### src/rtl/pipe_pkg.sv
// Shared types for the pipeline stage register: occupancy state and its counter width.
package pipe_pkg;

  typedef enum logic [1:0] {
    EMPTY = 2'd0,
    FULL  = 2'd1,
    SKID  = 2'd2
  } state_e;

  localparam int OCC_W = 2;

endpackage

### src/rtl/pipe_slot.sv
// One pipeline entry (valid, ctrl, data) with load and clear; updates one cycle after load.
// No flow control of its own: the owning stage decides when to load or clear.
module pipe_slot #(
  parameter int                 DATA_W   = 128,
  parameter int                 CTRL_W   = 12,
  parameter logic [CTRL_W-1:0]  NOP_CTRL = '0
) (
  input  logic              clk,
  input  logic              rst_n,
  input  logic              load_i,
  input  logic              clear_i,
  input  logic [CTRL_W-1:0] ctrl_i,
  input  logic [DATA_W-1:0] data_i,
  output logic              valid_o,
  output logic [CTRL_W-1:0] ctrl_o,
  output logic [DATA_W-1:0] data_o
);

  logic              valid_q, valid_d;
  logic [CTRL_W-1:0] ctrl_q,  ctrl_d;
  logic [DATA_W-1:0] data_q,  data_d;

  // Clear wins over load so a discarded entry never leaves side effects behind.
  always_comb begin
    valid_d = valid_q;
    ctrl_d  = ctrl_q;
    data_d  = data_q;
    if (clear_i) begin
      valid_d = 1'b0;
      ctrl_d  = NOP_CTRL;
      data_d  = '0;
    end else if (load_i) begin
      valid_d = 1'b1;
      ctrl_d  = ctrl_i;
      data_d  = data_i;
    end
  end

  always_ff @(posedge clk or negedge rst_n) begin
    if (!rst_n) begin
      valid_q <= 1'b0;
      ctrl_q  <= NOP_CTRL;
      data_q  <= '0;
    end else begin
      valid_q <= valid_d;
      ctrl_q  <= ctrl_d;
      data_q  <= data_d;
    end
  end

  assign valid_o = valid_q;
  assign ctrl_o  = ctrl_q;
  assign data_o  = data_q;

endmodule

### src/rtl/pipe_stage_reg.sv
// Pipeline stage register with optional skid entry, flush/stall obedience; one-cycle latency.
// SKID_EN=1: ready from registered state only; SKID_EN=0: ready = !out_valid | out_ready.
module pipe_stage_reg
  import pipe_pkg::*;
#(
  parameter int                 DATA_W   = 128,
  parameter int                 CTRL_W   = 12,
  parameter logic [CTRL_W-1:0]  NOP_CTRL = '0,
  parameter bit                 SKID_EN  = 1'b1
) (
  input  logic              clk,
  input  logic              rst_n,
  input  logic              in_valid_i,
  output logic              in_ready_o,
  input  logic [CTRL_W-1:0] in_ctrl_i,
  input  logic [DATA_W-1:0] in_data_i,
  output logic              out_valid_o,
  input  logic              out_ready_i,
  output logic [CTRL_W-1:0] out_ctrl_o,
  output logic [DATA_W-1:0] out_data_o,
  input  logic              stall_i,
  input  logic              flush_i,
  output logic [OCC_W-1:0]  occupancy_o
);

  state_e state_q, state_d;
  logic   init_q, init_d;

  logic              accept, drain;
  logic              main_load, main_clear, main_from_skid;
  logic              skid_load, skid_clear;
  logic              main_valid, skid_valid;
  logic [CTRL_W-1:0] main_ctrl, skid_ctrl, main_ctrl_in;
  logic [DATA_W-1:0] main_data, skid_data, main_data_in;

  // Holds ready low while in reset and until the first edge after release.
  assign init_d = 1'b1;

  always_ff @(posedge clk or negedge rst_n) begin
    if (!rst_n) begin
      state_q <= EMPTY;
      init_q  <= 1'b0;
    end else begin
      state_q <= state_d;
      init_q  <= init_d;
    end
  end

  always_comb begin
    if (SKID_EN) in_ready_o = init_q & !stall_i & (state_q != SKID);
    else         in_ready_o = init_q & !stall_i & (!out_valid_o | out_ready_i);
  end

  assign accept = in_valid_i & in_ready_o & !stall_i & !flush_i;
  assign drain  = out_valid_o & out_ready_i & !stall_i & !flush_i;

  always_comb begin
    state_d        = state_q;
    main_load      = 1'b0;
    main_clear     = 1'b0;
    main_from_skid = 1'b0;
    skid_load      = 1'b0;
    skid_clear     = 1'b0;
    if (flush_i) begin
      state_d    = EMPTY;
      main_clear = 1'b1;
      skid_clear = 1'b1;
    end else begin
      unique case (state_q)
        EMPTY: begin
          if (accept) begin
            state_d   = FULL;
            main_load = 1'b1;
          end
        end
        FULL: begin
          if (accept && drain) begin
            main_load = 1'b1;
          end else if (drain) begin
            state_d    = EMPTY;
            main_clear = 1'b1;
          end else if (accept && SKID_EN) begin
            state_d   = SKID;
            skid_load = 1'b1;
          end
        end
        SKID: begin
          // Skid only ever feeds main, keeping the two entries in arrival order.
          if (drain) begin
            state_d        = FULL;
            main_load      = 1'b1;
            main_from_skid = 1'b1;
            skid_clear     = 1'b1;
          end
        end
        default: begin
          state_d    = EMPTY;
          main_clear = 1'b1;
          skid_clear = 1'b1;
        end
      endcase
    end
  end

  assign main_ctrl_in = main_from_skid ? skid_ctrl : in_ctrl_i;
  assign main_data_in = main_from_skid ? skid_data : in_data_i;

  pipe_slot #(
    .DATA_W   (DATA_W),
    .CTRL_W   (CTRL_W),
    .NOP_CTRL (NOP_CTRL)
  ) u_main (
    .clk     (clk),
    .rst_n   (rst_n),
    .load_i  (main_load),
    .clear_i (main_clear),
    .ctrl_i  (main_ctrl_in),
    .data_i  (main_data_in),
    .valid_o (main_valid),
    .ctrl_o  (main_ctrl),
    .data_o  (main_data)
  );

  generate
    if (SKID_EN) begin : g_skid
      pipe_slot #(
        .DATA_W   (DATA_W),
        .CTRL_W   (CTRL_W),
        .NOP_CTRL (NOP_CTRL)
      ) u_skid (
        .clk     (clk),
        .rst_n   (rst_n),
        .load_i  (skid_load),
        .clear_i (skid_clear),
        .ctrl_i  (in_ctrl_i),
        .data_i  (in_data_i),
        .valid_o (skid_valid),
        .ctrl_o  (skid_ctrl),
        .data_o  (skid_data)
      );
    end else begin : g_no_skid
      assign skid_valid = 1'b0;
      assign skid_ctrl  = NOP_CTRL;
      assign skid_data  = '0;
    end
  endgenerate

  assign out_valid_o = main_valid;
  assign out_ctrl_o  = main_valid ? main_ctrl : NOP_CTRL;
  assign out_data_o  = main_valid ? main_data : '0;

  always_comb begin
    unique case (state_q)
      FULL:    occupancy_o = OCC_W'(1);
      SKID:    occupancy_o = OCC_W'(2);
      default: occupancy_o = OCC_W'(0);
    endcase
  end

endmodule

### config.mk
export PLATFORM = asap7
export DESIGN_NAME = pipe_stage_reg
export DESIGN_NICKNAME = d
export VERILOG_FILES = /design/src/rtl/pipe_pkg.sv /design/src/rtl/pipe_slot.sv /design/src/rtl/pipe_stage_reg.sv
export SDC_FILE = /design/constraint.sdc
export NUM_CORES = 1
export LEC_CHECK = 0
export BUFFER_PORTS_ARGS = -buffer_cell BUFx2_ASAP7_75t_R
export CORE_UTILIZATION = 62
export CORNER = TC
export CTS_BUF_LIST = BUFx16f_ASAP7_75t_R
export DETAILED_ROUTE_END_ITERATION = 8
export HOLD_SLACK_MARGIN = 15.0
export PLACE_DENSITY = 0.89
export SYNTH_ARGS = -nofsm -noshare
export SYNTH_HDL_FRONTEND = slang
export SYNTH_SLANG_ARGS = --single-unit
### constraint.sdc
# times in ps, capacitances in fF
create_clock -name clk -period 890 [get_ports clk]
set_input_delay 89 -clock clk [delete_from_list [all_inputs] [get_ports clk]]
set_output_delay 89 -clock clk [all_outputs]
set_load 10 [all_outputs]
### asap7_excerpts/config.mk
# Some lines of asap7/config.mk
# The design's config.mk overrides what is set with ?=.
export DONT_USE_CELLS          = *x1p*_ASAP7* *xp*_ASAP7*
export DONT_USE_CELLS          += SDF* ICG*
export IO_PLACER_H             ?= M4
export IO_PLACER_V             ?= M5
export PLACE_DENSITY ?= 0.60
export MIN_ROUTING_LAYER       ?= M2
export MIN_CLK_ROUTING_LAYER   ?= M4
export MAX_ROUTING_LAYER       ?= M7
### asap7_excerpts/tech.lef
# Some lines of asap7/lef/asap7_tech_1x_201209.lef
LAYER M1
  TYPE ROUTING ;
  DIRECTION VERTICAL ;
  PITCH 0.036 ;
  WIDTH 0.018 ;
END M1
LAYER M2
  TYPE ROUTING ;
  DIRECTION HORIZONTAL ;
  WIDTH 0.018 ;
  PITCH 0.045 0.036 ;
END M2
LAYER M3
  TYPE ROUTING ;
  DIRECTION VERTICAL ;
  PITCH 0.036 ;
  WIDTH 0.018 ;
END M3
LAYER M4
  TYPE ROUTING ;
  DIRECTION HORIZONTAL ;
  PITCH 0.048 ;
  WIDTH 0.024 ;
END M4
LAYER M5
  TYPE ROUTING ;
  DIRECTION VERTICAL ;
  PITCH 0.048 ;
  WIDTH 0.024 ;
END M5
LAYER M6
  TYPE ROUTING ;
  DIRECTION HORIZONTAL ;
  PITCH 0.064 ;
  WIDTH 0.032 ;
END M6
LAYER M7
  TYPE ROUTING ;
  DIRECTION VERTICAL ;
  PITCH 0.064 ;
  WIDTH 0.032 ;
  TYPE ROUTING ;
  DIRECTION VERTICAL ;
END M7
# Some lines of asap7/lef/asap7sc7p5t_28_R_1x_220121a.lef
SITE asap7sc7p5t
  CLASS CORE ;
  SIZE 0.054 BY 0.270 ;
END asap7sc7p5t
### asap7_excerpts/setRC.tcl
# Some lines of asap7/setRC.tcl
# kohm/um and fF/um, for estimates until the routed wires are extracted.
set_layer_rc -layer M2 -resistance 4.62311E-02 -capacitance 1.84542E-01
set_layer_rc -layer M3 -resistance 3.63251E-02 -capacitance 1.53955E-01
set_layer_rc -layer M4 -resistance 2.03083E-02 -capacitance 1.89434E-01
set_layer_rc -layer M5 -resistance 1.93005E-02 -capacitance 1.71593E-01
set_layer_rc -layer M6 -resistance 1.18619E-02 -capacitance 1.76146E-01
set_layer_rc -layer M7 -resistance 1.25311E-02 -capacitance 1.47030E-01
set_wire_rc -signal -resistance 3.23151E-02 -capacitance 1.73323E-01
set_wire_rc -clock -resistance 5.13971E-02 -capacitance 1.44549E-01
### asap7_excerpts/cells.lib
/* An excerpt, not the whole library; the values are those that the flow read. Cells: for some kinds
   of gate, the type with the most instances after synthesis (run 1). It also covers part of the
   worst setup path after synthesis (run 1). Some of that path's arcs have their delay table, in
   full. All files have the units and conditions of the first. Other cells, attributes and tables
   are omitted. */
/* asap7/lib/NLDM/asap7sc7p5t_INVBUF_RVT_TT_nldm_220122.lib.gz */
library (asap7sc7p5t_INVBUF_RVT_TT_nldm_211120) {
  delay_model : table_lookup;
  capacitive_load_unit (1,ff);
  leakage_power_unit : "1pW";
  time_unit : "1ps";
  voltage_unit : "1V";
  nom_temperature : 25;
  nom_voltage : 0.7;
  operating_conditions (PVT_0P7V_25C) {
    process : 1;
    temperature : 25;
    voltage : 0.7;
  }
  lu_table_template (delay_template_7x7_x1) {
    variable_1 : input_net_transition;
    variable_2 : total_output_net_capacitance;
  }
  cell (INVx1_ASAP7_75t_R) {
    area : 0.04374;
    leakage_power () {
      value : 51.1588;
    }
    pin (Y) {
      direction : output;
      function : "!A";
      max_capacitance : 46.08;
      timing () {
        related_pin : "A";
        timing_sense : negative_unate;
        timing_type : combinational;
        cell_fall (delay_template_7x7_x1) {
          index_1 ("5, 10, 20, 40, 80, 160, 320");
          index_2 ("0.72, 1.44, 2.88, 5.76, 11.52, 23.04, 46.08");
          values ( \
            "6.00518, 8.39622, 13.0781, 22.4237, 41.1426, 78.379, 153.031", \
            "7.71302, 10.1596, 14.8368, 24.1492, 42.761, 80.0613, 154.617", \
            "10.1061, 13.3743, 18.4017, 27.697, 46.399, 83.5346, 158.105", \
            "13.269, 17.8226, 24.5832, 35.049, 53.655, 90.7296, 165.181", \
            "17.3575, 23.7179, 33.1966, 47.1425, 68.0362, 105.158, 179.514", \
            "22.5185, 31.2389, 44.3655, 63.7283, 92.1292, 134.491, 208.906", \
            "28.6074, 40.4989, 58.5851, 85.3283, 124.678, 182.428, 267.697" \
          );
        }
      }
    }
    pin (A) {
      direction : input;
      capacitance : 0.619928;
    }
  }
}
/* asap7/lib/NLDM/asap7sc7p5t_SEQ_RVT_TT_nldm_220123.lib */
library (asap7sc7p5t_SEQ_RVT_TT_nldm_220123) {
  cell (DFFASRHQNx1_ASAP7_75t_R) {
    area : 0.37908;
    leakage_power () {
      value : 288.555;
    }
    pin (QN) {
      direction : output;
      function : "IQN";
      max_capacitance : 46.08;
    }
    pin (CLK) {
      direction : input;
      capacitance : 0.462899;
    }
    pin (D) {
      direction : input;
      capacitance : 0.561679;
    }
    pin (RESETN) {
      direction : input;
      capacitance : 0.73979;
    }
    pin (SETN) {
      direction : input;
      capacitance : 1.07945;
    }
    ff (IQN,IQNN) {
      clear : "!SETN";
      clocked_on : "CLK";
      next_state : "!D";
      preset : "!RESETN";
    }
  }
}
/* asap7/lib/NLDM/asap7sc7p5t_SIMPLE_RVT_TT_nldm_211120.lib.gz */
library (asap7sc7p5t_SIMPLE_RVT_TT_nldm_211120) {
  lu_table_template (delay_template_7x7_x1) {
    variable_1 : input_net_transition;
    variable_2 : total_output_net_capacitance;
  }
  cell (AND3x1_ASAP7_75t_R) {
    area : 0.08748;
    pin (Y) {
      direction : output;
      function : "(A * B * C)";
      max_capacitance : 46.08;
      timing () {
        related_pin : "A";
        timing_sense : positive_unate;
        timing_type : combinational;
        cell_fall (delay_template_7x7_x1) {
          index_1 ("5, 10, 20, 40, 80, 160, 320");
          index_2 ("0.72, 1.44, 2.88, 5.76, 11.52, 23.04, 46.08");
          values ( \
            "13.8112, 16.4635, 21.3228, 30.7402, 49.4313, 86.7502, 161.356", \
            "15.6351, 18.288, 23.1611, 32.5894, 51.2921, 88.6078, 163.219", \
            "18.9512, 21.6271, 26.5199, 35.9318, 54.6413, 91.9571, 166.57", \
            "23.537, 26.3348, 31.3535, 40.8428, 59.5461, 96.8448, 171.485", \
            "29.7724, 32.7589, 37.8929, 47.4787, 66.1869, 103.551, 178.252", \
            "37.9195, 41.2183, 46.6015, 56.2347, 74.942, 112.38, 187.077", \
            "48.4817, 52.2812, 58.1497, 68.1006, 86.8403, 124.176, 199.018" \
          );
        }
      }
    }
    pin (A) {
      direction : input;
      capacitance : 0.589755;
    }
    pin (B) {
      direction : input;
      capacitance : 0.553015;
    }
    pin (C) {
      direction : input;
      capacitance : 0.55229;
    }
  }
  cell (NOR2x1_ASAP7_75t_R) {
    area : 0.08748;
    leakage_power () {
      value : 82.0628;
    }
    pin (Y) {
      direction : output;
      function : "(!A * !B)";
      max_capacitance : 46.08;
    }
    pin (A) {
      direction : input;
      capacitance : 1.00136;
    }
    pin (B) {
      direction : input;
      capacitance : 1.01718;
    }
  }
}
After elaboration in Yosys (flattened, before gate mapping)
Index checks and enable logic that the tools add are counted.
{"block": "word_totals", "word_cells": 69, "out_inout_bits": 144, "in_bits": 146, "ff_bits": 284}
{"block": "op_classes", "bitwise_logic": 8, "reduce_logical": 9, "eq_ne": 7, "muxes": 38}
{"cell": "128-bit 2-to-1 mux", "count": 6}
{"cell": "12-bit 2-to-1 mux", "count": 6}
{"cell": "1-bit 2-to-1 mux", "count": 15}
{"cell": "2-bit 2-to-1 mux", "count": 6}
{"cell": "3-bit != test, second input constant", "count": 3}
{"cell": "1-bit AND", "count": 8}
{"cell": "2-bit case mux with 3 select lines", "count": 1}
{"cell": "4-bit != test, second input constant", "count": 1}
{"cell": "1-bit case mux with 2 select lines", "count": 2}
{"cell": "2-bit case mux with 2 select lines", "count": 1}
{"cell": "4-bit AND reduction", "count": 1}
{"cell": "2-bit nonzero test", "count": 2}
{"cell": "2-bit OR reduction", "count": 2}
{"cell": "1-bit case mux with 3 select lines", "count": 1}
{"cell": "2-bit by 1-bit == test with 1-bit output, second input constant", "count": 1}
{"cell": "2-bit == test, second input constant", "count": 1}
{"cell": "1-bit zero test", "count": 2}
{"cell": "2-bit zero test", "count": 1}
{"cell": "2-bit != test, second input constant", "count": 1}
{"cell": "1-bit logical AND", "count": 1}

Logic depth before layout (Yosys ltp)
Gate-level depths: netlist (run 1).
{"block": "logic_depth", "word_depth": 13, "mapped_depth": 8, "mapped_depth_nobuf": 6}

By module
Synthesis (run 1) repeated with hierarchy kept, for this count alone.
{"block": "unflattened", "cells_unflattened": 2016, "hier_area_um2": 255.748}
{"module": "pipe_slot", "area_each_um2": 104.028, "cells_each": 751, "seq_area_each_um2": 53.450, "n_inst": 2}
{"module": "pipe_stage_reg", "area_each_um2": 47.691, "cells_each": 514, "seq_area_each_um2": 1.137, "n_inst": 1}

Worst setup path before layout (run 1)
Ideal clock, no wire load.
{"block": "synth_timing", "kind": "input-to-reg", "from": "input port out_ready_i", "to": "register u_main.data_q[37] (netlist: u_main.data_o[37])", "t_required_ps": 861.9, "path_stages": 8, "t_arrival_ps": 288.7, "setup_ps": 28.1, "path_slack_ps": 573.1, "n_path_buf": 3, "path_cell_list": "INVx1 > OR4x1 > OR3x1 > AND3x1 > BUFx3 > BUFx6f > BUFx4f > OAI22x1"}
{"block": "synth_between", "elab_chain_len": 9, "elab_cells_between_ends": 17, "cone_classes": "mux (12); bitwise (3); reduce/logical (2)"}
{"item": "from (decl)", "line": "pipe_stage_reg.sv:18", "source": "input logic out_ready_i,"}
{"item": "1-bit AND * (3 in series)", "line": "pipe_stage_reg.sv:55", "source": "assign drain = out_valid_o & out_ready_i & !stall_i & !flush_i;"}
{"item": "1-bit 2-to-1 mux", "line": "pipe_stage_reg.sv:79, pipe_stage_reg.sv:89"}
{"item": "1-bit 2-to-1 mux", "line": "pipe_stage_reg.sv:69", "source": "unique case (state_q)"}
{"item": "1-bit 2-to-1 mux", "line": "pipe_stage_reg.sv:64", "source": "if (flush_i) begin"}
{"item": "128-bit 2-to-1 mux", "line": "pipe_stage_reg.sv:106", "source": "assign main_data_in = main_from_skid ? skid_data : in_data_i;"}
{"item": "128-bit 2-to-1 mux", "line": "pipe_slot.sv:32", "source": "end else if (load_i) begin"}
{"item": "128-bit 2-to-1 mux", "line": "pipe_slot.sv:28", "source": "if (clear_i) begin"}
{"item": "to (signal assigned)", "line": "pipe_slot.sv:47", "source": "data_q <= data_d;"}
{"item": "to (decl)", "line": "pipe_slot.sv:21", "source": "logic [DATA_W-1:0] data_q, data_d;"}
Every way passes the cells marked *; elsewhere a longest branch is shown, timed or not. The select of a mux whose other input is x is not followed.
A chain may end at the register's enable or synchronous reset.

Worst setup path in the final report (run 1)
{"block": "layout_timing", "from": "register u_main.valid_q (netlist: u_main.valid_o)", "to": "output port out_data_o[81]"}
{"block": "layout_between", "elab_chain_len": 1}
{"item": "from (decl)", "line": "pipe_slot.sv:19", "source": "logic valid_q, valid_d;"}
{"item": "from (signal assigned)", "line": "pipe_slot.sv:45", "source": "valid_q <= valid_d;"}
{"item": "128-bit 2-to-1 mux", "line": "pipe_stage_reg.sv:150", "source": "assign out_data_o = main_valid ? main_data : '0;"}
{"item": "to (decl)", "line": "pipe_stage_reg.sv:20", "source": "output logic [DATA_W-1:0] out_data_o,"}
No other way between the ends.

The excerpt's cells in the synthesized netlist (run 1)
{"lib_cell": "DFFASRHQNx1", "count": 284, "total_area_um2": 107.659}
{"lib_cell": "INVx1", "count": 145, "total_area_um2": 6.342}
{"lib_cell": "NOR2x1", "count": 141, "total_area_um2": 12.335}
{"lib_cell": "AND3x1", "count": 4, "total_area_um2": 0.350}
{"lib_cell": "types not in the excerpt (24)", "count": 712, "total_area_um2": 84.681}
{"lib_cell": "all cells", "count": 1286, "total_area_um2": 211.366}

Cell delays on the worst setup path before layout (run 1)
Ideal clock, no wire load.
{"block": "synth_launch", "kind": "input-to-reg", "input_arrival_ps": 89.0}
{"lib_cell": "INVx1", "arc": "A to Y", "edge_in_out": "rise to fall", "in_slew_ps": 0.0, "fanout": 2, "load_fF": 1.02, "arc_delay_ps": 5.3}
{"lib_cell": "OR4x1", "arc": "B to Y", "edge_in_out": "fall to fall", "in_slew_ps": 7.9, "fanout": 6, "load_fF": 3.71, "arc_delay_ps": 48.8}
{"lib_cell": "OR3x1", "arc": "B to Y", "edge_in_out": "fall to fall", "in_slew_ps": 34.0, "fanout": 2, "load_fF": 1.54, "arc_delay_ps": 38.2}
{"lib_cell": "AND3x1", "arc": "A to Y", "edge_in_out": "fall to fall", "in_slew_ps": 17.9, "fanout": 1, "load_fF": 0.63, "arc_delay_ps": 17.9}
{"lib_cell": "BUFx3", "arc": "A to Y", "edge_in_out": "fall to fall", "in_slew_ps": 7.8, "fanout": 5, "load_fF": 3.34, "arc_delay_ps": 20.4}
{"lib_cell": "BUFx6f", "arc": "A to Y", "edge_in_out": "fall to fall", "in_slew_ps": 12.3, "fanout": 10, "load_fF": 11.83, "arc_delay_ps": 24.7}
{"lib_cell": "BUFx4f", "arc": "A to Y", "edge_in_out": "fall to fall", "in_slew_ps": 18.1, "fanout": 10, "load_fF": 9.79, "arc_delay_ps": 28.9}
{"lib_cell": "OAI22x1", "arc": "B1 to Y", "edge_in_out": "fall to rise", "in_slew_ps": 21.0, "fanout": 1, "load_fF": 0.56, "arc_delay_ps": 15.6}
{"block": "synth_capture", "t_arrival_ps": 288.7, "t_required_ps": 861.9, "path_slack_ps": 573.1}

==> impl_metrics.ini, run 1 <==
[setup_path]
path_cells = BUFx6f -> BUFx3 -> NOR2x1 -> BUFx2
cp_max_fo = 93
crit_type = register to output port
crit_buf_inv = 3
critPathSlowestCell = BUFx3
worst_setup_path_end_kind = output port
path_delay_family = buffers and inverters
critPathMaxStageDelay_ps = 114
crit_arrival_ps = 518
cp_data_required_time_ps = 801
r2r_slack_ps = 338
critPathLaunchType = register

[timing]
fin_skew_ps = 7.655
finalCritPeriodShare_pct = 68.22
rsz0062_at_grt = no
whs_ps = 32.69
setup_viol = 0
maxSlewViolCount = 0
maxSlewHeadroom_pct = 10.28
fin_setup_tns_ps = 0
worst_pin_slew_ps = 287.1
hold_violations = 0
min_period_ps = 607.2
fmax_mhz = 1647

[final_layout]
drive_gt1_share_pct = 32.47
fin_nets = 1915
area_growth_pct = 16.72
diodes = 0

[clock_network]
clock-sinks = 284
cts-htree-levels = 1
clockBufferDepth = 3
root_buffer = BUFx16f
clk_pin_slew_ps = 17
cts_tree = done
insertion_delay_ps = 70
cts_buffers = 16

[floorplan]
die_area_um2 = 418.7
dieWidth_um = 20.46
start_util_pct = 62.52
core-area_um2 = 338.1
num_io_pins = 290
rows = 68
die_h_um = 20.46

[power_and_ir_drop]
p_sw_share_pct = 33.90
pwr-share-comb_pct = 16.5
p_per_area_nw_per_um2 = 2415
ir_worst_vdd_mv = 1.545
power_switching_mw = 0.2020
clkPwrFrac_pct = 44.4
internal-power_mw = 0.3936
p_leak_nw = 157.5
seqPwrFrac_pct = 39.2

[yosys]
synth_ff_type = DFFASRHQNx1
ys_types = 28
synth_warnings = 1
netlist_top_cells_count = 284 x DFFASRHQNx1, 145 x INVx1, 141 x NOR2x1
synth.most_common_cell = DFFASRHQNx1
yosys.area.top_type_share_pct = 50.93
async_flop_share_pct = 100.0
syn_area_per_cell_um2 = 0.1644
postSynthCellCount = 1286
yosysSeqAreaShare_pct = 50.93
syn_area_um2 = 211.4
yosys_register_bits = 284
synth_area_leaders = DFFASRHQNx1 51%, OAI22x1 9.7%, AOI21x1 7.7%
synth_area_leader_cell = DFFASRHQNx1

[route]
drt-vias-per-instance = 7.852
dr_wl_m4_um = 776
wl_per_cell_um = 2.417
wl_m3_um = 2196
antenna_left = 0
num_vias = 15020
firstDrtPassIters = 4
wl_m2_um = 1456
finalWirelength_um = 4623
drt_iter0_drc = 439
drc = 0

[global_route]
grt_pass1_wl_um = 7242
first_global_vias = 14040
grt_usage_pct = 13.19
grt_start_max_net_pins = 172
grt_overflow = 0

[placed_design]
place.port_buffers = 289
finalWeightedCongestion = 0.5630
dpl.hpwl_um = 2913

[run]
cap_violations = 0

[hold_path]
hp-class = input port to asynchronous set/reset pin

[run_status]
outcome = finished clean
## metrics by stage
| stage | cells | power (mW) | util, % | setup WS [ps] | area, µm² |
|---|---|---|---|---|---|
| CTS | 1910 | 0.5936 | 72.69 | 311.5 | 245.8 |
| global placement | 1884 | 0.3333 | 70.92 | 356.4 | 239.8 |
| finish | 1913 | 0.5957 | 72.97 | 282.8 | 246.7 |
| detailed placement | 1884 | 0.3347 | 70.92 | 345.4 | 239.8 |
| floorplan | 1570 | 0.3104 | - | 573.1 | 223.8 |
| global route | 1913 | 0.6098 | 72.97 | 281.3 | 246.7 |
## layout by cell type (no fill, tap or decap), types with 2 or more instances in the layout
cell and instances:
INVx2 5, AO32x1 2, BUFx6f 8, AO22x2 100, OR4x1 3, OR3x1 3, INVx3 3, BUFx10 3
BUFx24 2, INVx1 148, OAI22x1 140, AO22x1 40, NAND2x1 3, TIEHIx1 285, AO21x1 5, AND2x2 3
BUFx16f 17, OA21x2 139, DFFASRHQNx1 284, AOI21x1 139, BUFx3 2, NOR2x1 141, BUFx2 289, AND3x1 4
## metal layers
layer	part of all wire (%)	up-vias	global-route usage (%)
M7	0	-	0
M6	0	0	0
M5	4.2	0	3.002
M4	17	171	3.823
M3	48	1475	26.39
M2	31	8230	31.91
M1	-	5145	-
## area by class of cell
class	count	area [µm²]
Sequential cell	284	107.7
Fill cell	1593	91.37
Multi-Input combinational cell	730	86.11
Timing Repair Buffer	305	24.07
Tie cell	285	12.47
Inverter	147	6.459
Clock buffer	17	5.453
Tap cell	136	3.966
Clock inverter	9	0.5249
## logic make-up after synthesis
logic type	after synthesis	synth area share (%)
compound gates	567	33.85
flops	284	50.93
buf+inv	271	8.312
other cells	1	0.02069
simple gates	163	6.884
## repair_timing
action	CTS	global route
setup buffers	0	0
resized for setup	0	0
endpoints found under the hold margin	0	7
hold buffers	0	1
## worst register-to-register path: stages (launching register included)
cell         delay (ps)
DFFASRHQNx1          89
OR4x1                51
BUFx10               49
OR3x1                61
AND3x1              102
BUFx6f               77
OAI22x1              95
## flip-flops by register name (all words and copies together) (netlist names)
register and flops:
g_skid.u_skid.ctrl_o 12, g_skid.u_skid.data_o 128, init_q 1, state_q 2, u_main.ctrl_o 12, u_main.data_o 128, u_main.valid_o 1
## power groups by stage
stage          logic (mW)  registers, mW  clock network, mW
4_1_cts            0.0959          0.234              0.264
5_1_grt             0.103          0.233              0.274
6_report           0.0981          0.233              0.264
3_3_place_gp       0.0946          0.239                  0
3_5_place_dp       0.0958          0.239                  0
2_1_floorplan      0.0730          0.237                  0
## final timing paths
check,from,to,cells after the start
setup / recovery,u_main.valid_o,out_data_o[81],4
hold / removal,rst_n,u_main.data_o[109],2
setup reg to reg,u_main.valid_o,u_main.data_o[68],6
hold reg to reg,u_main.ctrl_o[7],u_main.ctrl_o[7],1
max in group asynchronous,rst_n,u_main.data_o[79],4
min in group clk,in_data_i[38],g_skid.u_skid.data_o[38],2
No activity file was read; power rests on OpenSTA's default activity.
==> inputs of run 2 (changes only) <==
--- a/config.mk
+++ b/config.mk
@@ -5,13 +5,14 @@
 export SDC_FILE = /design/constraint.sdc
 export NUM_CORES = 1
 export LEC_CHECK = 0
+export ABC_AREA = 1
 export BUFFER_PORTS_ARGS = -buffer_cell BUFx2_ASAP7_75t_R
-export CORE_UTILIZATION = 62
+export CORE_UTILIZATION = 58
 export CORNER = TC
 export CTS_BUF_LIST = BUFx16f_ASAP7_75t_R
 export DETAILED_ROUTE_END_ITERATION = 8
 export HOLD_SLACK_MARGIN = 15.0
-export PLACE_DENSITY = 0.89
+export PLACE_DENSITY = 0.84
 export SYNTH_ARGS = -nofsm -noshare
 export SYNTH_HDL_FRONTEND = slang
 export SYNTH_SLANG_ARGS = --single-unit
==> constraint.sdc (replaced) <==
# times in ps, capacitances in fF
create_clock -name clk -period 590 [get_ports clk]
set_input_delay 59 -clock clk [delete_from_list [all_inputs] [get_ports clk]]
set_output_delay 59 -clock clk [all_outputs]
set_load 10 [all_outputs]
==> run 2 against run 1 <==
  * The flow now finishes with violations (slew limit)
  * Area after synthesis is 7.2% higher
  * Flip-flop and latch count stayed put
  * Synthesized cell count is 13% higher
  * Via count is 10% higher
  * Register-to-register slack worse by 250 ps
  * Final cell count is 16% higher
  * Global-route usage is 0.068 points lower
  * Count of clock-buffer cells in the layout stayed put
  * Sequential share of layout area is 4.5 points lower
  * Critical endpoint is now u_main.data_o[7]
  * Largest power group unchanged
==> impl_metrics.ini, run 2 <==
[route]
num_vias = 16600
drt-vias-per-instance = 7.465
wl_per_cell_um = 2.312
drc = 0
drt_iter0_drc = 338
firstDrtPassIters = 4
finalWirelength_um = 5139
antenna_left = 0

[placed_design]
finalWeightedCongestion = 0.5730
dpl.hpwl_um = 3304
place_area_um2 = 256.8
place.port_buffers = 289
dp.cells = 2049
dp_slack_ps = 123.5

[timing]
fin_skew_ps = 7.797
setup_ws_ps = 86.00
maxSlewHeadroom_pct = -7.893
setup_viol = 0
min_period_ps = 504.0
finalCritPeriodShare_pct = 85.42
fmax_mhz = 1984
rsz0062_at_grt = no
maxSlewViolCount = 24
hold_violations = 0
fin_setup_tns_ps = 0
worst_pin_slew_ps = 345.3

[yosys]
ys_types = 19
synth_area_leader_cell = DFFASRHQNx1
synth_warnings = 1
synth_ff_type = DFFASRHQNx1
yosys_register_bits = 284
synth_comb_area_leader = compound AO/OA/AOI/OAI gates
synth_area_leaders = DFFASRHQNx1 47%, OAI21x1 29%, OAI22x1 9.0%
netlist_top_cells_count = 562 x OAI21x1, 284 x DFFASRHQNx1, 151 x INVx1, 151 x NOR2x1, 140 x OAI22x1
synth_adder_area_share_pct = 0
yosys.area_share.simple_pct = 6.792
yosysSeqAreaShare_pct = 47.49
synth-xor-area-share_pct = 0
synth.most_common_cell = OAI21x1
async_flop_share_pct = 100.0
yosys.area.top_type_share_pct = 47.49
syn_area_per_cell_um2 = 0.1562
postSynthCellCount = 1451
syn_area_um2 = 226.7
synth_compound_area_share_pct = 38.20

[global_route]
m3_usage_pct = 25.79
grt_use_m4_pct = 2.981
grt_start_max_net_pins = 135
grt_usage_pct = 13.12
use_m2_pct = 33.02
top_usage_layer = M2
grt_overflow = 0
grt_pass1_wl_um = 8312
first_global_vias = 15450

[clock_network]
clockBufferDepth = 3
clk_pin_slew_ps = 22
cts-hold-fix-buffers = 142
insertion_delay_ps = 72
postCtsSetupBuffers = 0
cts-htree-levels = 1
clock-sinks = 284
cts_buffers = 17
cts_tree = done
post_cts_resized = 0
root_buffer = BUFx16f

[floorplan]
die_area_um2 = 473.9
rows = 72
core-area_um2 = 383.2
start_util_pct = 59.16
die_h_um = 21.77
num_io_pins = 290
dieWidth_um = 21.77

[setup_path]
crit_type = register to register
critPathSlowestCell = DFFASRHQNx1
cp_data_required_time_ps = 649
reg2reg_from = state_q[1]
crit_arrival_ps = 563
critPathLaunchType = register
r2r_slack_ps = 86
path_cells = INVx1 -> NAND2x2 -> NAND3x1 -> NOR2x1 -> BUFx6f -> BUFx6f -> OAI21x1 -> OAI21x1
worst_setup_path_end_kind = register
cp_max_fo = 82
crit_buf_inv = 3
r2r_end = u_main.data_o[7]
path_delay_family = buffers and inverters
critPathMaxStageDelay_ps = 75
reg2reg_depth = 8

[power_and_ir_drop]
finalPower_mw = 1.067
p_per_area_nw_per_um2 = 3878
p_leak_nw = 186.2
ir_worst_vdd_mv = 2.057

[final_layout]
fin_cells = 2223
design_area_um2 = 275.1
final_common_cell = OAI21x1
mostFrequentLayoutCells = 562 x OAI21x1, 431 x BUFx2, 285 x TIEHIx1
diodes = 0
drive_gt1_share_pct = 23.42
fin_nets = 2216
area_growth_pct = 21.35
nFillCells = 1841

[hold_path]
hold_start = in_data_i[54]
hp-class = input port to register
hold_end = g_skid.u_skid.data_o[54]
min_path_cells = 4

[run_status]
violations = slew limit
outcome = complete, but fails checks

[run]
cap_violations = 0
-- run 2: logic make-up (layout without fill, tap and decap cells) --
kind of cell / count (synthesis) / in the layout
AOI/OAI and AO/OA: 708 / 708
buffers and inverters: 289 / 633
DFF: 284 / 284
other: 1 / 285
and+or+nand+nor: 169 / 169
-- run 2: worst register-to-register path, stage by stage (launching register included) --
cell and delay, ps:
DFFASRHQNx1 75, INVx1 29, NAND2x2 33, NAND3x1 45, NOR2x1 29, BUFx6f 55, BUFx6f 96, OAI21x1 111
OAI21x1 18
-- run 2: area by class of cell --
type | instances | area (µm²) | share of cell area [%]
Clock inverter | 11 | 1.079 | 0.3922
Tie cell | 285 | 12.47 | 4.532
Sequential cell | 284 | 107.7 | 39.14
Inverter | 152 | 6.707 | 2.438
Tap cell | 144 | 4.199 | 1.526
Timing Repair Buffer | 453 | 35.53 | 12.92
Clock buffer | 17 | 5.453 | 1.982
Multi-Input combinational cell | 877 | 102.0 | 37.08
-- run 2: through the flow --
stage | hold slack [ps] | util, %
global placement | 56.92 | 67.02
finish | 22.12 | 71.79
global route | 21.60 | 71.79
detailed placement | 57.39 | 67.02
CTS | 17.70 | 71.43
floorplan | 37.84 | -
-- run 2: power breakdown --
group	switching (mW)	leakage (nW)	internal (mW)	total, mW
sequential	0.0323	40.5	0.375	0.407
combinational	0.169	136	0.0740	0.244
clock	0.208	9.70	0.208	0.416
total	0.410	186	0.657	1.07
-- run 2: worst max path at each step --
stage,from,end,cells past startpoint
4_1_cts,state_q[1],g_skid.u_skid.data_o[80],7
3_5_place_dp,state_q[1],g_skid.u_skid.data_o[43],7
3_3_place_gp,state_q[1],u_main.data_o[7],8
6_report,state_q[1],u_main.data_o[7],8
2_1_floorplan,state_q[0],u_main.data_o[100],9
5_1_grt,state_q[1],u_main.data_o[7],8
-- run 2: per-layer routing --
| layer | vias to the layer above | part of all wire (%) | routed length (µm) |
|---|---|---|---|
| M1 | 5877 | - | - |
| M2 | 9277 | 35 | 1796 |
| M3 | 1259 | 49 | 2523 |
| M4 | 178 | 12 | 634 |
| M5 | 2 | 3.5 | 182 |
| M6 | 2 | 0 | 0 |
| M7 | - | 0.039 | 2 |
==> inputs of run 3 (changes only) <==
--- a/config.mk
+++ b/config.mk
@@ -5,14 +5,13 @@
 export SDC_FILE = /design/constraint.sdc
 export NUM_CORES = 1
 export LEC_CHECK = 0
-export ABC_AREA = 1
 export BUFFER_PORTS_ARGS = -buffer_cell BUFx2_ASAP7_75t_R
-export CORE_UTILIZATION = 58
+export CORE_UTILIZATION = 57
 export CORNER = TC
 export CTS_BUF_LIST = BUFx16f_ASAP7_75t_R
 export DETAILED_ROUTE_END_ITERATION = 8
 export HOLD_SLACK_MARGIN = 15.0
-export PLACE_DENSITY = 0.84
+export PLACE_DENSITY = 0.83
 export SYNTH_ARGS = -nofsm -noshare
 export SYNTH_HDL_FRONTEND = slang
 export SYNTH_SLANG_ARGS = --single-unit
==> run 3 against run 2 <==
  * The run still ends with slew limit unresolved
  * Register-to-register slack improved by 33 ps
  * Critical path type is now register to output port
  * Final cell count decreased by 6.9%
  * Critical path depth decreased by 4
==> impl_metrics.ini, run 3 (synthesis gave the netlist of run 1 again) <==
[final_layout]
fin_nets = 2064
drive_gt1_share_pct = 37.83
nFillCells = 1794
diodes = 0
design_area_um2 = 257.7
area_growth_pct = 21.94
mostFrequentLayoutCells = 430 x BUFx2, 285 x TIEHIx1, 284 x DFFASRHQNx1
fin_cells = 2069
final_common_cell = BUFx2

[placed_design]
dpl.hpwl_um = 3073
finalWeightedCongestion = 0.5784
place.port_buffers = 289
place_area_um2 = 240.9
dp.cells = 1899

[hold_path]
hp-class = input port to asynchronous set/reset pin

[timing]
maxSlewViolCount = 31
finalCritPeriodShare_pct = 80.12
min_period_ps = 472.7
worst_pin_slew_ps = 348.4
fin_skew_ps = 7.206
fin_setup_tns_ps = 0
fmax_mhz = 2116
rsz0062_at_grt = no
maxSlewHeadroom_pct = -8.890
setup_viol = 0
hold_violations = 0

[run_status]
violations = slew limit
outcome = complete, but fails checks

[floorplan]
die_h_um = 21.26
core-area_um2 = 368.5
die_area_um2 = 451.8
rows = 71
dieWidth_um = 21.26
num_io_pins = 290
start_util_pct = 57.35

[setup_path]
path_cells = BUFx6f -> BUFx6f -> NOR2x1 -> BUFx2
critPathMaxStageDelay_ps = 74
crit_type = register to output port
crit_arrival_ps = 414
path_delay_family = buffers and inverters
worst_setup_path_end_kind = output port
cp_common_cell = BUFx6f
critPathSlowestCell = BUFx6f
crit_buf_inv = 3
cp_data_required_time_ps = 531
cp_max_fo = 86
critPathLaunchType = register

[clock_network]
postCtsSetupBuffers = 0
clockBufferDepth = 3
cts_tree = done
cts-htree-levels = 1
clock-sinks = 284
root_buffer = BUFx16f
clk_pin_slew_ps = 16
insertion_delay_ps = 70
cts_buffers = 16

[route]
wl_m2_um = 1633
firstDrtPassIters = 4
finalWirelength_um = 4910
antenna_left = 0
wl_m3_um = 2396
num_vias = 15760
wl_per_cell_um = 2.373
drc = 0
drt_iter0_drc = 456
drt-vias-per-instance = 7.615
dr_wl_m4_um = 697

[global_route]
grt_start_max_net_pins = 142
grt_pass1_wl_um = 7774
grt_usage_pct = 12.93
first_global_vias = 14530
grt_overflow = 0

[power_and_ir_drop]
p_per_area_nw_per_um2 = 3571
p_leak_nw = 168.2
ir_worst_vdd_mv = 2.046

[run]
cap_violations = 0
==> run 3: final timing paths <==
| check | cells past startpoint | slack (ps) | from | endpoint |
|---|---|---|---|---|
| worst max-delay path | 4 | 117 | u_main.valid_o | out_data_o[39] |
| worst min-delay path | 3 | 24 | rst_n | u_main.data_o[89] |
| worst max register to register | 7 | 119 | state_q[1] | u_main.data_o[82] |
| worst min register to register | 1 | 57 | u_main.data_o[74] | u_main.data_o[74] |
| max in group asynchronous | 5 | 351 | rst_n | u_main.data_o[38] |
| min in group clk | 3 | 24 | in_data_i[63] | g_skid.u_skid.data_o[63] |
==> run 3: per-stage QoR <==
stage          setup WS [ps]  hold slack [ps]  total power [mW]  util [%]
2_1_floorplan          285.6            37.84            0.4682         -
3_3_place_gp           164.3            57.48            0.5054     65.36
3_5_place_dp           157.4            57.81            0.5073     65.36
4_1_cts                141.1            20.89            0.9187     69.80
5_1_grt                108.6            20.62            0.9456     69.94
6_report               117.3            24.09            0.9204     69.94
==> run 3: area by class of cell <==
cell class / count / area, µm² / area share, %
sequential: 284 / 107.7 / 41.77
multi-input combinational: 730 / 86.11 / 33.41
timing repair buffer: 454 / 34.82 / 13.51
tie: 285 / 12.47 / 4.837
inverter: 147 / 6.459 / 2.506
clock buffer: 17 / 5.453 / 2.116
tap: 142 / 4.141 / 1.607
clock inverter: 10 / 0.6269 / 0.2433
==> run 3: what timing repair did <==
item,4_1_cts,5_1_grt
hold buffers,141,1
gates resized for setup,0,0
endpoints found under the setup margin,0,0
hold endpoints to repair,184,27
==> run 3: metal layers <==
metal  part of all wire [%]  vias up  global-route usage [%]
M6                        0        0                       0
M7                        0        -                       0
M3                       49     1406                   25.86
M2                       33     8715                   31.66
M4                       14      186                   3.234
M1                        -     5444                       -
M5                      3.7        4                   2.949
==> run 3: power breakdown <==
group,switching [mW],internal [mW]
Clock,0.199,0.204
Combinational,0.103,0.0619
Sequential,0.0114,0.340
Total,0.314,0.606
==> run 3: worst min-delay path: stages <==
cell and delay, ps:
BUFx2 13, BUFx2 16, BUFx8 35
